[src/rtl/tx_interp_pkg.sv]
// Shared definitions for the transmit polyphase interpolation path.
//
// Contents:
//   - state_t       : sequencer states (IDLE, STROBE, CAPT, EMIT)
//   - DEF_*         : default interpolation factor and datapath widths
//   - phase_w()     : width of a phase index for a given number of branches
package tx_interp_pkg;

    localparam int DEF_L     = 2;
    localparam int DEF_IN_W  = 11;
    localparam int DEF_BR_W  = 20;
    localparam int DEF_SHIFT = 8;
    localparam int DEF_OUT_W = 12;

    typedef enum logic [1:0] {
        ST_IDLE   = 2'd0,
        ST_STROBE = 2'd1,
        ST_CAPT   = 2'd2,
        ST_EMIT   = 2'd3
    } state_t;

    // A phase index needs at least one bit, even for a single pair of branches.
    function automatic int phase_w(input int l);
        return (l <= 2) ? 1 : $clog2(l);
    endfunction

endpackage

[src/rtl/round_sat.sv]
// Round-half-up and saturate a signed branch value down to the DAC-side width.
//
// Ports:
//   din  : signed BR_W-bit branch value
//   dout : signed OUT_W-bit result, round(din / 2^SHIFT) clamped to the
//          OUT_W two's complement range
//
// Purely combinational; shared with the decimation side.
module round_sat #(
    parameter int BR_W  = 20,
    parameter int SHIFT = 8,
    parameter int OUT_W = 12
) (
    input  logic [BR_W-1:0]  din,
    output logic [OUT_W-1:0] dout
);

    localparam logic signed [BR_W:0] HALF  = (BR_W+1)'(1) << (SHIFT - 1);
    localparam logic signed [BR_W:0] MAX_V = (BR_W+1)'((64'sd1 <<< (OUT_W - 1)) - 64'sd1);
    // In two's complement the most negative code is the bitwise inverse of the most positive.
    localparam logic signed [BR_W:0] MIN_V = ~MAX_V;

    logic signed [BR_W:0] ext;
    logic signed [BR_W:0] rnd;
    logic signed [BR_W:0] shr;

    // One guard bit keeps the rounding add from wrapping at the top of the range.
    always_comb begin
        ext = $signed({din[BR_W-1], din});
        rnd = ext + HALF;
        shr = rnd >>> SHIFT;
        if (shr > MAX_V) begin
            dout = MAX_V[OUT_W-1:0];
        end else if (shr < MIN_V) begin
            dout = MIN_V[OUT_W-1:0];
        end else begin
            dout = shr[OUT_W-1:0];
        end
    end

endmodule

[src/rtl/interp_phase_sched.sv]
// Sequencer for the transmit polyphase interpolation bank.
//
// Takes one low-rate sample at a time from the pulse shaper, holds it on the
// shared branch input, strobes the branches once, captures all L branch
// outputs and then commutates them phase 0..L-1 onto the output stream, each
// rounded and saturated to the DAC-side width.
//
// Ports:
//   clk, rst              : clock, asynchronous active-high reset
//   flush                 : synchronous soft clear back to IDLE
//   in_valid/in_ready     : upstream sample handshake, in_data the sample
//   br_in                 : sample held for all branches
//   br_ce                 : single-cycle branch advance strobe
//   br_data               : all branch outputs, phase p at [p*BR_W +: BR_W]
//   out_valid/out_ready   : downstream handshake
//   out_data, out_phase   : rounded/saturated sample and its phase index
//   busy                  : sequencer is not idle
module interp_phase_sched
    import tx_interp_pkg::*;
#(
    parameter int  L     = DEF_L,
    parameter int  IN_W  = DEF_IN_W,
    parameter int  BR_W  = DEF_BR_W,
    parameter int  SHIFT = DEF_SHIFT,
    parameter int  OUT_W = DEF_OUT_W,
    localparam int PW    = phase_w(L)
) (
    input  logic              clk,
    input  logic              rst,
    input  logic              flush,
    input  logic              in_valid,
    output logic              in_ready,
    input  logic [IN_W-1:0]   in_data,
    output logic [IN_W-1:0]   br_in,
    output logic              br_ce,
    input  logic [L*BR_W-1:0] br_data,
    output logic              out_valid,
    input  logic              out_ready,
    output logic [OUT_W-1:0]  out_data,
    output logic [PW-1:0]     out_phase,
    output logic              busy
);

    state_t          state_q, state_d;
    logic [PW-1:0]   phase_q, phase_d;
    logic [IN_W-1:0] br_in_q, br_in_d;
    logic [BR_W-1:0] hold_q [L];
    logic [BR_W-1:0] hold_d [L];
    logic            last_phase;

    assign last_phase = (phase_q == PW'(L - 1));

    always_ff @(posedge clk or posedge rst) begin
        if (rst) begin
            state_q <= ST_IDLE;
            phase_q <= '0;
            br_in_q <= '0;
            for (int p = 0; p < L; p++) begin
                hold_q[p] <= '0;
            end
        end else begin
            state_q <= state_d;
            phase_q <= phase_d;
            br_in_q <= br_in_d;
            for (int p = 0; p < L; p++) begin
                hold_q[p] <= hold_d[p];
            end
        end
    end

    // Next state. flush overrides everything but leaves the held sample and
    // captured branch values alone. The final EMIT handshake can chain
    // straight into the next STROBE so back-to-back samples cost L+2 cycles.
    always_comb begin
        state_d = state_q;
        phase_d = phase_q;
        br_in_d = br_in_q;
        for (int p = 0; p < L; p++) begin
            hold_d[p] = hold_q[p];
        end
        if (flush) begin
            state_d = ST_IDLE;
            phase_d = '0;
        end else begin
            case (state_q)
                ST_IDLE: begin
                    if (in_valid) begin
                        br_in_d = in_data;
                        state_d = ST_STROBE;
                    end
                end
                ST_STROBE: begin
                    state_d = ST_CAPT;
                end
                ST_CAPT: begin
                    for (int p = 0; p < L; p++) begin
                        hold_d[p] = br_data[p*BR_W +: BR_W];
                    end
                    phase_d = '0;
                    state_d = ST_EMIT;
                end
                ST_EMIT: begin
                    if (out_ready) begin
                        if (last_phase) begin
                            phase_d = '0;
                            if (in_valid) begin
                                br_in_d = in_data;
                                state_d = ST_STROBE;
                            end else begin
                                state_d = ST_IDLE;
                            end
                        end else begin
                            phase_d = phase_q + PW'(1);
                        end
                    end
                end
                default: begin
                    state_d = ST_IDLE;
                end
            endcase
        end
    end

    // Handshake and strobe outputs. in_ready is also held low while reset is
    // asserted so nothing looks acceptable before the sequencer is running.
    always_comb begin
        in_ready  = 1'b0;
        br_ce     = 1'b0;
        out_valid = 1'b0;
        if (!rst && !flush) begin
            case (state_q)
                ST_IDLE:   in_ready = 1'b1;
                ST_STROBE: br_ce = 1'b1;
                ST_EMIT: begin
                    out_valid = 1'b1;
                    in_ready  = out_ready && last_phase;
                end
                default: ;
            endcase
        end
    end

    round_sat #(
        .BR_W  (BR_W),
        .SHIFT (SHIFT),
        .OUT_W (OUT_W)
    ) u_round_sat (
        .din  (hold_q[phase_q]),
        .dout (out_data)
    );

    assign br_in     = br_in_q;
    assign out_phase = phase_q;
    assign busy      = (state_q != ST_IDLE);

endmodule

[config.mk]
export PLATFORM = ihp-sg13g2
export DESIGN_NAME = interp_phase_sched
export DESIGN_NICKNAME = d
export VERILOG_FILES = /design/src/rtl/tx_interp_pkg.sv /design/src/rtl/round_sat.sv /design/src/rtl/interp_phase_sched.sv
export SDC_FILE = /design/constraint.sdc
export NUM_CORES = 1
export LEC_CHECK = 0
export BUFFER_PORTS_ARGS = -buffer_cell sg13g2_buf_2
export CAP_MARGIN = 5
export CORE_ASPECT_RATIO = 0.9
export CORE_MARGIN = 20
export CORE_UTILIZATION = 54
export CTS_CLUSTER_DIAMETER = 100
export DETAILED_ROUTE_END_ITERATION = 10
export GPL_ROUTABILITY_DRIVEN = 0
export PLACE_DENSITY = 0.87
export SLEW_MARGIN = 20
export SYNTH_ARGS = -nofsm -noshare
export SYNTH_HDL_FRONTEND = slang
export SYNTH_SLANG_ARGS = --single-unit
export TNS_END_PERCENT = 50
[constraint.sdc]
create_clock -name clk -period 2.07 [get_ports clk]
set_clock_uncertainty 0.15 [all_clocks]
set_input_delay 0.414 -clock clk [delete_from_list [all_inputs] [get_ports clk]]
set_output_delay 0.414 -clock clk [all_outputs]
set_load 0.005 [all_outputs]
* Word level (Yosys, flattened, before mapping)
Cells that the tools add are included.
** Storage, ports and cells
- Flip-flop bits (word level) :: 54
- Latch bits :: 0
- RAM bits :: 0
- Bits in read-only memories :: 0
- Bits of input ports :: 56
- Output and inout bits :: 28
- Word-level logic and storage cells :: 57
- Memories :: 0
** Cells by class
- Add/subtract/negate cells :: 2
- Multiply operators :: 0
- Divide/modulo/power cells :: 0
- Magnitude comparators :: 3
- Eq/ne operators :: 8
- Shift operators :: 0
- Multiplexer cells :: 25
- Bitwise gates (word level) :: 2
- Reductions and logical operators :: 12
** Operators with widths (count)
- 20-bit two-way mux :: 3
- 11-bit two-way mux :: 3
- 12-bit two-way mux :: 2
- 11-bit case mux with 2 select lines :: 1
- 20-bit by 9-bit adder with 21-bit output (second input constant) :: 1
- 13-bit by 12-bit greater-than comparator with 1-bit output (second input constant) :: 1
- 13-bit by 12-bit less-than comparator with 1-bit output (second input constant) :: 1
- 1-bit two-way mux :: 9
- 3-bit inequality test (second input constant) :: 3
- 2-bit two-way mux :: 4
- 2-bit case mux with 4 select lines :: 1
- 2-bit == test (second input constant) :: 2
- 2-bit inequality test (second input constant) :: 2
- 1-bit case mux with 2 select lines :: 2
- 2-bit AND reduction :: 2
- 4-bit AND reduction :: 1
- 2-bit nonzero test :: 2
- 3-bit AND reduction :: 1
- 3-bit nonzero test :: 1
- 2-bit by 1-bit == test with 1-bit output (second input constant) :: 1
- 2-bit greater-or-equal comparator (second input constant) :: 1
- 1-bit logical AND :: 2
- 1-bit logical NOT :: 2
- 2-bit logical NOT :: 1
- other kinds (3) :: 3

* Logic depth before layout (Yosys ltp)
Gate-level depths: netlist of run 1.
- Word-level depth :: 8
- Mapped depth :: 7
- Gate-level depth less buffers :: 5

* Cells and area by module
From an unflattened synthesis of run 1, not the netlist that was laid out.
** Second synthesis, totals
- Cell total of the unflattened synthesis :: 202
- Area, all modules :: 4751.9 um^2
** Modules (own cells, without submodules)
- interp_phase_sched :: instances 1, cells each 157, area an instance 4303.8 um^2, sequential area each 2645.4 um^2
- round_sat :: instances 1, cells each 45, area an instance 448.2 um^2, sequential area each 0.0 um^2

* Worst setup path after synthesis of run 1
Ideal clock, no wire load.
- Kind :: register to output
- From :: register phase_q (netlist: out_phase)
- To :: output port out_data[10]
- Data arrival time :: 0.984 ns
- Data required time :: 1.506 ns
- Slack :: 0.522 ns
- Stages on the path, launching flop included :: 6
- Path buffers :: 0
- Cells stage by stage :: dfrbpq_1 > nand2b_1 > o21ai_1 > nand3_1 > nor3_1 > mux2_1
** On the way
- Longest elaborated chain between the ends :: 8
- Elaborated cells between the ends (all ways) :: 9
- Classes of those cells :: 1 x add/sub; 2 x order compare; 5 x mux; 1 x bitwise
** RTL lines
- start: declaration :: RTL line interp_phase_sched.sv:45 : logic [PW-1:0] phase_q, phase_d;
- start signal: assignment :: RTL line interp_phase_sched.sv:63 : phase_q <= phase_d;
- 1-bit inverter with 2-bit output (implied by the code) * :: RTL line interp_phase_sched.sv:148 : .din (hold_q[phase_q]),
- 20-bit two-way mux (implied by the code) * (3 in series) :: RTL line interp_phase_sched.sv:148
- 20-bit by 9-bit adder with 21-bit output * :: RTL line round_sat.sv:30 : rnd = ext + HALF;
- 13-bit by 12-bit less-than comparator with 1-bit output :: RTL line round_sat.sv:34 : end else if (shr < MIN_V) begin
- 12-bit two-way mux :: RTL line round_sat.sv:34
- 12-bit two-way mux * :: RTL line round_sat.sv:32 : if (shr > MAX_V) begin
- end: declaration :: RTL line interp_phase_sched.sv:39 : output logic [OUT_W-1:0] out_data,
Mark *: on every way between the ends. The rest lies on a longest branch, timed or not. The select of a mux whose other input is x is not followed.

* Worst setup path in the final report of run 1
Ends and elaborated chain as after synthesis.

==> results_dict.tcl, run 1 <==
set metrics [dict create \
    min_period_ns 2.002 \
    netlist_area_um2 3625 \
    cts_inserted_buffers 9 \
    cts.path.max_buffers 2 \
    worst_pin_slew_ns 0.3688 \
    taps 0 \
    critPathLaunch "out_phase$_DFFE_PP0P_" \
    wirelength_um 6980 \
    rows 19 \
    diodes 0 \
    cts_root_buf "buf_4" \
    yosysTopAreaCell "dfrbpq_1" \
    crit_chain "buf_2 -> buf_1 -> nand3_1 -> o21ai_1 -> nand2_2 -> nor3_1 -> mux2_1 -> buf_2" \
    worst_path_max_delay_cell "dfrbpq_2" \
    final_cell_area_um2 4500 \
    core-area_um2 6171 \
    path_buf_inv 3 \
    viasPerCell 5.729 \
    drive_gt1_frac 0.3308 \
    max_freq_mhz 499.6 \
    synth.top_cells.by_area "dfrbpq_1, mux2_1, o21ai_1" \
    worstSetupStartpointType "register" \
    drc 0 \
    nets 324 \
    avgSynthCellArea_um2 20.72 \
    track_usage 0.06740 \
    cp.arrival_ns 1.44 \
    grt_pass1_vias 1604 \
    layout_commonest_cell "buf_2" \
    grt-ovfl-total 0 \
    drv_cap 0 \
    start_util 0.5875 \
    min_period_over_period 0.9670 \
    grt_max_degree 9 \
    required_ns 1.51 \
    routedWlPerCell_um 26.24 \
    die_h_um 117.7 \
    insertion_delay_ns 0.23 \
    cp-end-kind "output port" \
    hold_viol 0 \
    vias 1524 \
    layout_common_cells "buf_2, mux2_1, dfrbpq_1" \
    drt-initial-drc-count 52 \
    yosys_register_bits 40 \
    ys_warn_count 1 \
    cts_tree "built" \
    drv_fanout 0 \
    maxSlewHeadroom 0.8529 \
    place_area_um2 4320 \
    hpwlAfterDp_um 5675 \
    io_pins 84 \
    setup_viol 0 \
    critPathKind "reg2out" \
    synthToLayoutAreaGrowth_pct 24.12 \
    die_x_um 126.4 \
    antenna_found_initial 0 \
    slowest_delay_ns 0.22 \
    grt_pass1_wl_um 10740 \
    cts_sinks 40 \
    cpMostUsedCell "buf_2" \
    ys_types 24 \
    peakVddDrop_mv 4.219 \
    yosys.area.top_type_share 0.5406 \
    cp_max_fo 6 \
    dr.pass1.iters 4 \
    die_area_um2 14880 \
    nFillCells 268 \
    clk_pin_slew_ns 0.04 \
    reg2reg_from "out_phase$_DFFE_PP0P_" \
    min_from "hold_q[39]$_DFFE_PP0P_" \
    status "finished clean" \
    powerDensity_nw_per_um2 502.0 \
    setup_tns_ns 0 \
    htree_levels 3 \
    synthesis.nets 231 \
    syn_inst 175 \
    p_leak_uw 0.1368 \
    path_delay_family "simple AND/OR/NAND/NOR gates" \
    maxSlewViolCount 0 \
    seq_area_frac_synth 0.5406 \
    port_buffers 69 \
    drtAntennaViolNets 0 \
    hold_path.class "reg2reg" \
]
[cells in the mapped netlist]
master    number
buf_1          3
or2_1          1
mux2_1        47
xor2_1         1
nor2b_1        8
nand3_1        6
dfrbpq_1      40
nand2b_1       3
and2_1         3
nand4_1        2
nand2_2        1
a221oi_1       3
nor2_1         4
buf_2          3
nor3_1         3
a21oi_1        2
and3_1         2
nand2_1       14
buf_4          2
inv_1          6
a22oi_1        2
o21ai_1       14
or3_1          1
xnor2_1        4
[final cells by class]
class	instances	area, µm²	share of cell area
Sequential cell	40	1961	0.4359
Multi-Input combinational cell	121	1560	0.3468
Timing Repair Buffer	90	814.7	0.1810
Clock buffer	9	130.6	0.02903
Inverter	6	32.66	0.007258
[final timing paths]
path / end / slack, ns / depth (start not counted)
max: out_data[10] / 0.07 / 8
max reg2reg: br_in[1]$_DFFE_PP0P_ / 0.35 / 7
min: hold_q[39]$_DFFE_PP0P_ / 0.17 / 1
min reg2reg: hold_q[39]$_DFFE_PP0P_ / 0.17 / 1
min in group asynchronous: hold_q[19]$_DFFE_PP0P_ / 0.41 / 2
max in group asynchronous: br_in[1]$_DFFE_PP0P_ / 0.98 / 4
[repair_timing]
| action | CTS | global route |
|---|---|---|
| setup endpoints to repair | 4 | 10 |
| hold buffers | 0 | 0 |
| pin swaps | 0 | 1 |
| resized for setup | 1 | 5 |
| setup buffers | 2 | 2 |
[metrics by stage]
step	hold slack (ns)	utilization	total power [µW]	worst slack, ns	cells
global placement	0.1578	0.7001	1931	0.2680	253
detailed placement	0.1612	0.7001	1951	0.2337	253
global route	0.1814	0.7292	2371	-0.04956	266
floorplan	0.1468	-	1724	0.5222	175
CTS	0.1722	0.7251	2271	0.03990	264
finish	0.1679	0.7292	2259	0.06836	266
[kinds of logic after synthesis]
group,count (synthesis),share of synthesized area
buffers and inverters,14,0.03053
AND/OR/NAND/NOR,48,0.1156
multiplexers,47,0.2352
flip-flops,40,0.5406
XOR/XNOR,5,0.02002
AO/OA/AOI/OAI,21,0.05804
[worst reg2reg max path, stage by stage (launching register included)]
cell and delay (ns):
dfrbpq_2 0.22, buf_2 0.14, buf_1 0.14, nand4_1 0.11, and2_1 0.12, nor3_1 0.30, buf_4 0.24, mux2_1 0.18
[flip-flops by register name, indices dropped and copies added (netlist names)]
name	cells
state_q	2
hold_q	26
out_phase	1
br_in	11
[where the power goes]
group          switching, µW  internal [µW]  total, µW
logic                    199            316        515
registers               99.2           1330       1420
clock network            161            159        320
[metal layers]
| metal | routed length, µm | GRT usage | up-vias |
|---|---|---|---|
| Metal4 | 98 | 0 | 0 |
| Metal3 | 2998 | 0.1041 | 20 |
| Metal2 | 3883 | 0.1739 | 672 |
| Metal5 | 0 | 0 | - |
| Metal1 | - | - | 832 |
Note: power is estimated with default switching activity, not from simulation.
==> inputs of run 2 (changes only) <==
- GPL_TIMING_DRIVEN: unset -> 0
==> results_dict.tcl, run 2 (synthesis results as in run 1) <==
set metrics [dict create \
    status "finished clean" \
    worst_path_max_delay_cell "dfrbpq_2" \
    cts_root_buf "buf_4" \
    largest_reg_flops 26 \
    grt-ovfl-total 0 \
    peakVddDrop_mv 2.058 \
    diodes 0 \
    rsz0062_at_grt "no" \
    powerDensity_nw_per_um2 499.7 \
    top_register "hold_q" \
    track_usage 0.06925 \
    drv_fanout 0 \
    synthToLayoutAreaGrowth_pct 25.02 \
    drv_cap 0 \
    die_area_um2 14880 \
    setup_viol 0 \
    p_leak_uw 0.1368 \
    drive_gt1_frac 0.3333 \
    setup_tns_ns 0 \
    rrSetupSlack_ns 0.41 \
    drt-initial-drc-count 57 \
    min_period_ns 1.993 \
    cp.arrival_ns 1.43 \
    core-area_um2 6171 \
    grt_pass1_wl_um 11350 \
    vias 1572 \
    required_ns 1.51 \
    drc 0 \
    worstSetupStartpointType "register" \
    max_freq_mhz 501.8 \
    place_ws_ns 0.05943 \
    critPathKind "reg2out" \
    dr.pass1.iters 4 \
    grt_pass1_vias 1707 \
    rows 19 \
    hold_viol 0 \
    crit_chain "buf_4 -> buf_4 -> nand3_1 -> o21ai_1 -> nand3_1 -> buf_4 -> or3_1 -> buf_4 -> o21ai_1 -> buf_2" \
    clk_pin_slew_ns 0.04 \
    nets 328 \
    taps 0 \
    cts_tree "built" \
    maxSlewViolCount 0 \
    worst_pin_slew_ns 0.2388 \
    drtAntennaViolNets 0 \
    cp-end-kind "output port" \
    slowest_delay_ns 0.21 \
    die_h_um 117.7 \
    hold_path.class "reg2reg" \
    port_buffers 69 \
    cp_max_fo 8 \
    grt_max_degree 9 \
    wirelength_um 7417 \
    routedWlPerCell_um 27.47 \
    cts_inserted_buffers 9 \
    io_pins 84 \
    antenna_found_initial 0 \
    layout_common_cells "buf_2, mux2_1, dfrbpq_1" \
    reg2reg_depth 8 \
    die_x_um 126.4 \
    hpwlAfterDp_um 6046 \
    min_from "hold_q[19]$_DFFE_PP0P_" \
    place_inst 256 \
    r2r-end "br_in[5]$_DFFE_PP0P_" \
    min_period_over_period 0.9628 \
    holdPathStages 1 \
    cts.path.max_buffers 2 \
    setup_ws_ns 0.07710 \
    insertion_delay_ns 0.21 \
    cpMostUsedCell "buf_4" \
    reg2reg_from "out_phase$_DFFE_PP0P_" \
    path_delay_family "buffers and inverters" \
    hold_end "hold_q[19]$_DFFE_PP0P_" \
    maxSlewHeadroom 0.9048 \
    path_buf_inv 5 \
    viasPerCell 5.822 \
    cts_sinks 40 \
    layout_commonest_cell "buf_2" \
    htree_levels 3 \
    start_util 0.5875 \
    instances_no_fill 270 \
]
run 2: worst register-to-register path, stage delays in order, from the launching register on:
cell and delay, ns:
dfrbpq_2 0.21, buf_4 0.10, buf_4 0.11, nand4_1 0.11
and2_1 0.12, nor3_1 0.16, buf_2 0.14, buf_1 0.21
mux2_1 0.21
run 2: per-stage QoR:
step / utilization / hold slack (ns) / power [µW] / cell area [µm²]
6_report: 0.7345 / 0.1694 / 2265 / 4532
5_1_grt: 0.7345 / 0.1816 / 2374 / 4532
4_1_cts: 0.7286 / 0.1705 / 2277 / 4496
3_5_place_dp: 0.7030 / 0.1609 / 1956 / 4338
3_3_place_gp: 0.6889 / 0.1576 / 1928 / 4251
2_1_floorplan: - / 0.1468 / 1724 / 3625
run 2: worst max path at each step:
stage / from / to / cells past startpoint
final: out_phase$_DFFE_PP0P_ / out_data[5] / 10
after global routing: out_phase$_DFFE_PP0P_ / out_data[3] / 9
after CTS: out_phase$_DFFE_PP0P_ / out_data[10] / 9
after detailed placement: out_phase$_DFFE_PP0P_ / out_data[10] / 8
after global placement: out_phase$_DFFE_PP0P_ / out_data[10] / 6
after floorplan: out_phase$_DFFE_PP0P_ / out_data[10] / 5
run 2: metal layers:
metal	track usage	routed length, µm	up-vias
Metal1	-	-	842
Metal2	0.1713	3939	698
Metal3	0.1126	3314	32
Metal4	0	163	0
Metal5	0	0	-
run 2: final cells by class:
| type | instances | area [µm²] |
|---|---|---|
| Sequential cell | 40 | 1961 |
| Buffer | 8 | 78.02 |
| Multi-Input combinational cell | 121 | 1562 |
| Timing Repair Buffer | 86 | 767.5 |
| Clock buffer | 9 | 130.6 |
| Inverter | 6 | 32.66 |
| Fill cell | 260 | 1638 |
run 2: where the power goes:
part	total, µW	switching [µW]	internal (µW)
Sequential	1430	102	1320
Clock	324	165	159
Combinational	514	201	313
run 2: timing repair:
action                     CTS  global route
setup buffers                2             3
setup endpoints to repair   11            10
pin swaps                    1             0
hold buffers                 0             0
resized for setup            3             3
==> inputs of run 3 (changes only) <==
- ABC_AREA: unset -> 1
==> results_dict.tcl, run 3 <==
set metrics [dict create \
    status "finished with violations" \
    violations "setup timing" \
    peakVddDrop_mv 4.936 \
    track_usage 0.07726 \
    synthesis.nets 249 \
    grt_pass1_vias 1801 \
    drt-initial-drc-count 82 \
    wl_metal4_um 375 \
    powerDensity_nw_per_um2 592.3 \
    drc 0 \
    hold_path.class "reg2reg" \
    rsz0062_at_grt "yes" \
    power_uw 2780 \
    min_period_ns 2.123 \
    worst_pin_slew_ns 0.2544 \
    avgSynthCellArea_um2 18.48 \
    hold_viol 0 \
    syn_inst 193 \
    required_ns 1.51 \
    setup_ws_ns -0.05283 \
    cts_root_buf "buf_4" \
    antenna_found_initial 0 \
    maxSlewHeadroom 0.8985 \
    reg2reg_depth 8 \
    holdPathStages 2 \
    drv_fanout 0 \
    dr.pass1.iters 4 \
    wirelength_um 8096 \
    place_ws_ns -0.1718 \
    netlist_area_um2 3567 \
    worstSetupStartpointType "register" \
    cts_inserted_buffers 9 \
    synth_compound_area_frac 0.05748 \
    synth_comb_area_leader "multiplexers" \
    top_register "hold_q" \
    synth.top_cells.by_count "dfrbpq_1, mux2_1, nand2_1, inv_1" \
    die_area_um2 14720 \
    rows 19 \
    core-area_um2 6136 \
    drive_gt1_frac 0.3227 \
    synth.top_cells.by_area "dfrbpq_1, mux2_1, nand2_1" \
    taps 0 \
    synth.area.mux_share 0.1679 \
    drtAntennaViolNets 0 \
    layout_commonest_cell "buf_2" \
    synthSimpleGateAreaFrac 0.1592 \
    yosys.area.top_type_share 0.5493 \
    cts.path.max_buffers 2 \
    yosys_most_used_dff "dfrbpq_1" \
    wl_metal3_um 3622 \
    io_pins 84 \
    nets 371 \
    yosys_register_bits 40 \
    diodes 0 \
    routedWlPerCell_um 25.87 \
    htree_levels 3 \
    p_leak_uw 0.1240 \
    cp_max_fo 6 \
    clk_pin_slew_ns 0.04 \
    die_h_um 117.1 \
    cts_hold_buffers 0 \
    cts_sinks 40 \
    synthXorXnorAreaFrac 0.02442 \
    insertion_delay_ns 0.21 \
    cp-end-kind "output port" \
    port_buffers 69 \
    viasPerCell 5.601 \
    synthToLayoutAreaGrowth_pct 31.59 \
    ys_types 22 \
    largest_reg_flops 26 \
    grt-ovfl-total 0 \
    cp.arrival_ns 1.56 \
    start_util 0.5813 \
    drv_cap 0 \
    drt-metal2-wl_um 4098 \
    yosysTopAreaCell "dfrbpq_1" \
    die_x_um 125.7 \
    cts_tree "built" \
    synth.most_common_cell "dfrbpq_1" \
    setup_viol 11 \
    critPathKind "reg2out" \
    layout_common_cells "buf_2, buf_1, dfrbpq_1" \
    grt_pass1_wl_um 12320 \
    min_period_over_period 1.026 \
    maxSlewViolCount 0 \
    ys_warn_count 1 \
    hpwlAfterDp_um 5783 \
    vias 1753 \
    grt_max_degree 9 \
    seq_area_frac_synth 0.5493 \
    max_freq_mhz 471.1 \
]
## run 3: cell type report
| type | instances | area (µm²) |
|---|---|---|
| flip-flops and latches | 40 | 1961 |
| multi-input cells | 129 | 1497 |
| fillers | 269 | 1442 |
| repair buffers | 111 | 941.7 |
| clock buffers | 9 | 130.6 |
| inverters | 18 | 103.4 |
| plain buffers | 6 | 59.88 |
## run 3: metal layers
layer,part of all wire,vias up,track usage
Metal1,-,910,-
Metal2,0.51,780,0.1997
Metal3,0.45,63,0.1183
Metal4,0.046,0,0.0009509
Metal5,0,-,0
## run 3: logic make-up after synthesis
kind of cell    Yosys count
flops                    40
mux                      33
compound gates           22
buf+inv                  24
xor+xnor                  6
simple gates             68
## run 3: critical path, cell delays in order (launching register included)
cell and delay [ns]:
dfrbpq_2 0.24, inv_4 0.06, nand2_2 0.04, o21ai_1 0.08
nor3_2 0.12, nand3_1 0.16, nor3_2 0.14, nand3_1 0.14
buf_2 0.12, nor2b_1 0.07, nor2b_1 0.04, nor2_1 0.05
buf_2 0.08
## run 3: repair_timing
| item | 4_1_cts | 5_1_grt |
|---|---|---|
| resized for setup | 14 | 6 |
| pin swaps | 7 | 7 |
| endpoints found under the setup margin | 12 | 12 |
| setup buffers | 29 | 3 |
## run 3: stage by stage
stage,util,hold WS [ns],instances,cell area (µm²),setup TNS [ns]
after floorplan,-,0.1188,193,3567,0
after global placement,0.6833,0.1326,262,4193,-0.5233
after detailed placement,0.6987,0.1450,275,4287,-1.698
after CTS,0.7670,0.1569,313,4707,-0.009560
after global routing,0.7649,0.1646,313,4694,-2.142
final,0.7649,0.1549,313,4694,-0.3989
## run 3: report_power, final
group / total (µW) / switching, µW / internal (µW)
sequential: 1590 / 112 / 1480
clock: 318 / 159 / 159
combinational: 875 / 385 / 489
## run 3: worst paths after layout
check | endpoint | start | slack [ns]
max in group asynchronous | hold_q[17]$_DFFE_PP0P_ | rst | 0.88
setup reg to reg | br_in[8]$_DFFE_PP0P_ | out_phase$_DFFE_PP0P_ | 0.55
setup / recovery | out_data[10] | out_phase$_DFFE_PP0P_ | -0.05
hold reg to reg | hold_q[31]$_DFFE_PP0P_ | hold_q[31]$_DFFE_PP0P_ | 0.15
min in group asynchronous | hold_q[32]$_DFFE_PP0P_ | rst | 0.54
hold / removal | hold_q[31]$_DFFE_PP0P_ | hold_q[31]$_DFFE_PP0P_ | 0.15
